[src/rtl/xor_descrambler_32.sv]
// rtl/xor_descrambler_32.sv - additive LFSR descrambler, one word per cycle, 1-cycle latency
// Optional out_parity port enabled by macro XOR_DESCR_PARITY_EN.
module xor_descrambler_32 #(
  parameter int               WIDTH = 32,
  parameter logic [0:WIDTH-1] POLY  = 32'h04C11DB7,
  parameter logic [0:WIDTH-1] SEED  = 32'h00000001
) (
  input  logic             clk,
  input  logic             reset,
  input  logic             seed_load,
  input  logic [0:WIDTH-1] seed_value,
  input  logic             in_valid,
  output logic             in_ready,
  input  logic [0:WIDTH-1] in_data,
  output logic             out_valid,
  input  logic             out_ready,
  output logic [0:WIDTH-1] out_data,
`ifdef XOR_DESCR_PARITY_EN
  output logic             out_parity,
`endif
  output logic [15:0]      word_count,
  output logic             locked
);

  typedef enum logic {
    S_UNSYNC = 1'b0,
    S_RUN    = 1'b1
  } state_t;

  state_t           r_state;
  state_t           w_state_next;
  logic [0:WIDTH-1] r_lfsr;
  logic [0:WIDTH-1] w_lfsr_step;
  logic [0:WIDTH-1] w_plain;
  logic [0:WIDTH-1] r_out_data;
  logic             r_out_valid;
  logic [15:0]      r_word_count;
  logic             w_accept;

  always_ff @(posedge clk) begin
    if (reset) begin
      r_state <= S_UNSYNC;
    end else begin
      r_state <= w_state_next;
    end
  end

  // RUN is absorbing; only reset leaves it.
  always_comb begin
    w_state_next = r_state;
    case (r_state)
      S_UNSYNC: if (seed_load) w_state_next = S_RUN;
      S_RUN:    w_state_next = S_RUN;
      default:  w_state_next = S_UNSYNC;
    endcase
  end

  assign in_ready    = (r_state == S_RUN) && !seed_load && (!r_out_valid || out_ready);
  assign w_accept    = in_valid && in_ready;
  assign w_plain     = in_data ^ r_lfsr;
  // Galois step: index 0 is the MSB, so shifting toward index 0 is a left shift.
  assign w_lfsr_step = {r_lfsr[1:WIDTH-1], 1'b0} ^ (r_lfsr[0] ? POLY : '0);

  always_ff @(posedge clk) begin
    if (reset) begin
      r_lfsr       <= SEED;
      r_word_count <= 16'd0;
    end else if (seed_load) begin
      r_lfsr       <= (seed_value == '0) ? SEED : seed_value;
      r_word_count <= 16'd0;
    end else if (w_accept) begin
      r_lfsr       <= w_lfsr_step;
      r_word_count <= r_word_count + 16'd1;
    end
  end

  always_ff @(posedge clk) begin
    if (reset) begin
      r_out_valid <= 1'b0;
      r_out_data  <= '0;
    end else if (w_accept) begin
      r_out_valid <= 1'b1;
      r_out_data  <= w_plain;
    end else if (r_out_valid && out_ready) begin
      r_out_valid <= 1'b0;
    end
  end

`ifdef XOR_DESCR_PARITY_EN
  logic r_out_parity;

  always_ff @(posedge clk) begin
    if (reset) begin
      r_out_parity <= 1'b0;
    end else if (w_accept) begin
      r_out_parity <= ^w_plain;
    end
  end

  assign out_parity = r_out_parity;
`endif

  assign out_valid  = r_out_valid;
  assign out_data   = r_out_data;
  assign word_count = r_word_count;
  assign locked     = (r_state == S_RUN);

endmodule

[config.mk]
export PLATFORM = ihp-sg13g2
export DESIGN_NAME = xor_descrambler_32
export DESIGN_NICKNAME = d
export VERILOG_FILES = /design/src/rtl/xor_descrambler_32.sv
export SDC_FILE = /design/constraint.sdc
export NUM_CORES = 1
export LEC_CHECK = 0
export BUFFER_PORTS_ARGS = -buffer_cell sg13g2_buf_2
export CORE_MARGIN = 30
export CORE_UTILIZATION = 33
export DETAILED_ROUTE_END_ITERATION = 10
export SYNTH_ARGS = -nofsm -noshare
export SYNTH_HDL_FRONTEND = slang
export SYNTH_SLANG_ARGS = --single-unit
[constraint.sdc]
create_clock -name clk -period 1.4 [get_ports clk]
set_input_delay 0.28 -clock clk [delete_from_list [all_inputs] [get_ports clk]]
set_output_delay 0.28 -clock clk [all_outputs]
set_load 0.005 [all_outputs]
==> impl_metrics.tcl <==
set metrics [dict create \
    p_int_uw 5220 \
    slowest_delay_ns 0.24 \
    seq_power_share_pct 53.1 \
    drtIter0Drc 197 \
    yosys.area.top_type_share_pct 51.5 \
    path_cells "nor2b_2 > and3_1 > buf_2 > buf_2 > nor2_1 > nor3_1" \
    synth_area_um2 7800 \
    synth_area_leaders "dfrbpq_1 52%, xor2_1 7.6%, nor2_1 7.1%" \
    syn_inst 463 \
    min_period_over_period_pct 85.4 \
    outcome "finished, violations left" \
    dr.pass1.iters 4 \
    track_usage_pct 5.73 \
    dieWidth_um 214 \
    gr-total-overflow 0 \
    cts.sinks 82 \
    viasPerCell 5.53 \
    cpMostUsedCell "buf_2" \
    critPathKind "flop to flop" \
    cts_resized 0 \
    routed-via-count 3938 \
    cts_root_buf "buf_8" \
    ys_seq_elements 82 \
    drt_wl_total_um 19200 \
    antenna_found_initial 0 \
    gp_congestion 0.526 \
    yosysWarnings 1 \
    place_area_um2 9550 \
    fin_nets 769 \
    slew_headroom_pct 87.2 \
    finalInstanceArea_um2 10400 \
    rsz0062_at_grt "false" \
    synth_area_leader_cell "dfrbpq_1" \
    reg2reg_slack_ns 0.20 \
    core_area_um2 23200 \
    crit_arrival_ns 1.36 \
    hp-class "input port to flop" \
    grt_pass1_vias 4124 \
    clk_latency_ns 0.30 \
    fmax_mhz 836 \
    ctsHoldBuffers 0 \
    row_count 40 \
    fanout_violations 1 \
    portBuffers 119 \
    diodes 0 \
    seq_area_frac_synth_pct 51.5 \
    cts_tree "built" \
    worst_pin_slew_ns 0.322 \
    clk_pin_slew_ns 0.03 \
    sw_frac_of_total_pct 16.9 \
    die_area_um2 45700 \
    setup_violations 0 \
    grt_start_max_net_pins 17 \
    drc 0 \
    cts_setup_buffers 0 \
    hold_violations 0 \
    grt_first_pass_wirelength_um 29000 \
    dpl_worst_slack_ns 0.0703 \
    taps 0 \
    drtAntennaViolNets 0 \
    comb_power_share_pct 6.6 \
    p_leak_uw 0.851 \
    htree_levels 4 \
    critPathRequiredTime_ns 1.56 \
    clock_skew_ns 0.00343 \
    synthToLayoutAreaGrowth_pct 33.1 \
    synth_cell_types 27 \
    synth_ff_type "dfrbpq_1" \
    crit_path_end_kind "flop" \
    maxCapViolCount 0 \
    crit_slowest_cell "and3_1" \
    die_height_um 214 \
    setup_tns_ns 0 \
    setup_slack_ns 0.205 \
    numCtsBuffers 17 \
    slew_violations 0 \
    yosysMostFrequentCell "dfrbpq_1" \
    post_drt_wl_per_cell_um 27.0 \
    clk_path_buf_depth 2 \
    powerDensity_nw_per_um2 606 \
    synthTopCellsByCount "82 x dfrbpq_1, 76 x nor2_1, 41 x xor2_1" \
    vdd_drop_max_mv 14.7 \
    start_util_pct 33.7 \
    drive_above_1_share_pct 20.9 \
    critPathLaunchType "flop" \
    io_pins 120 \
    crit_path_max_fanout 8 \
    avgSynthCellArea_um2 16.8 \
    power.share.clock_pct 40.3 \
    hpwl_um 15800 \
    failed_checks "fanout limit" \
    p_switching_uw 1060 \
    period_needed_ns 1.20 \
]
## stage by stage
| step | utilization [%] | instances | hold WS (ns) | total power (µW) |
|---|---|---|---|---|
| final | 44.8 | 712 | 0.163 | 6290 |
| after global routing | 44.8 | 712 | 0.153 | 6490 |
| after CTS | 44.8 | 712 | 0.149 | 6340 |
| after detailed placement | 41.3 | 681 | 0.305 | 3780 |
| after global placement | 41.3 | 681 | 0.300 | 3770 |
| after floorplan | - | 544 | 0.291 | 3590 |
## placed cells by master (no fill, tap or decap), types with 7 or more instances in the layout
| master | synthesis | layout |
|---|---|---|
| o21ai_1 | 17 | 17 |
| dfrbpq_1 | 82 | 82 |
| nand3_1 | 32 | 32 |
| tiehi | 1 | 82 |
| xor2_1 | 41 | 41 |
| buf_2 | 10 | 126 |
| nand4_1 | 10 | 10 |
| inv_1 | 7 | 21 |
| nor2_1 | 76 | 76 |
| buf_16 | 0 | 16 |
| a21oi_1 | 35 | 35 |
| nor3_1 | 36 | 36 |
| nor4_1 | 11 | 11 |
| buf_1 | 21 | 47 |
| nand2_1 | 7 | 7 |
| and2_1 | 9 | 9 |
| a22oi_1 | 28 | 28 |
## flip-flops by register name, summed over array words and instances, names as in the netlist
signal      count
locked          1
r_lfsr         32
word_count     16
out_valid       1
out_data       32
## power by group through the flow
| stage | combinational, µW | sequential [µW] | clock (µW) |
|---|---|---|---|
| floorplan | 242 | 3350 | 0 |
| global placement | 400 | 3370 | 0 |
| detailed placement | 410 | 3370 | 0 |
| CTS | 412 | 3340 | 2590 |
| global route | 462 | 3350 | 2680 |
| finish | 413 | 3340 | 2530 |
## critical path: cells and delay by family (launching register included)
kind / cells / cell delay [ns]
flip-flops: 1 / 0.21
buffers and inverters: 2 / 0.30
AND/OR/NAND/NOR: 4 / 0.56
## cell type report
class,count,area (µm²)
Clock inverter,14,76.2
Fill cell,1403,12800
Tie cell,82,595
Clock buffer,17,749
Inverter,7,38.1
Timing Repair Buffer,178,1580
Multi-Input combinational cell,332,3320
Sequential cell,82,4020
## cell families (layout without fill, tap and decap cells)
group	after synthesis	in the layout	share of synthesized area [%]
DFF	82	82	51.5
and+or+nand+nor	199	199	22.5
buffers and inverters	48	216	5.82
AOI/OAI and AO/OA	80	80	9.95
muxes	6	6	1.40
other	1	82	0.0931
xor gates and xnor gates	47	47	8.75
## metal layers
layer	vias to the layer above	wire (µm)	GRT usage, %
Metal1	2077	-	-
Metal4	0	321	0.0865
Metal5	-	0	0
Metal2	1802	10600	14.5
Metal3	59	8280	8.91
## path summary, 6_finish.rpt
path                                                start                        end  cells after the start
worst max-delay path                    locked$_SDFF_PP0_  out_data[12]$_SDFFE_PP0P_                      6
worst min-delay path                       seed_value[19]    r_lfsr[19]$_SDFFE_PP0P_                      3
worst max register to register          locked$_SDFF_PP0_  out_data[12]$_SDFFE_PP0P_                      6
worst min register to register  out_data[29]$_SDFFE_PP0P_  out_data[29]$_SDFFE_PP0P_                      2
(Power assumes the default switching activity.)
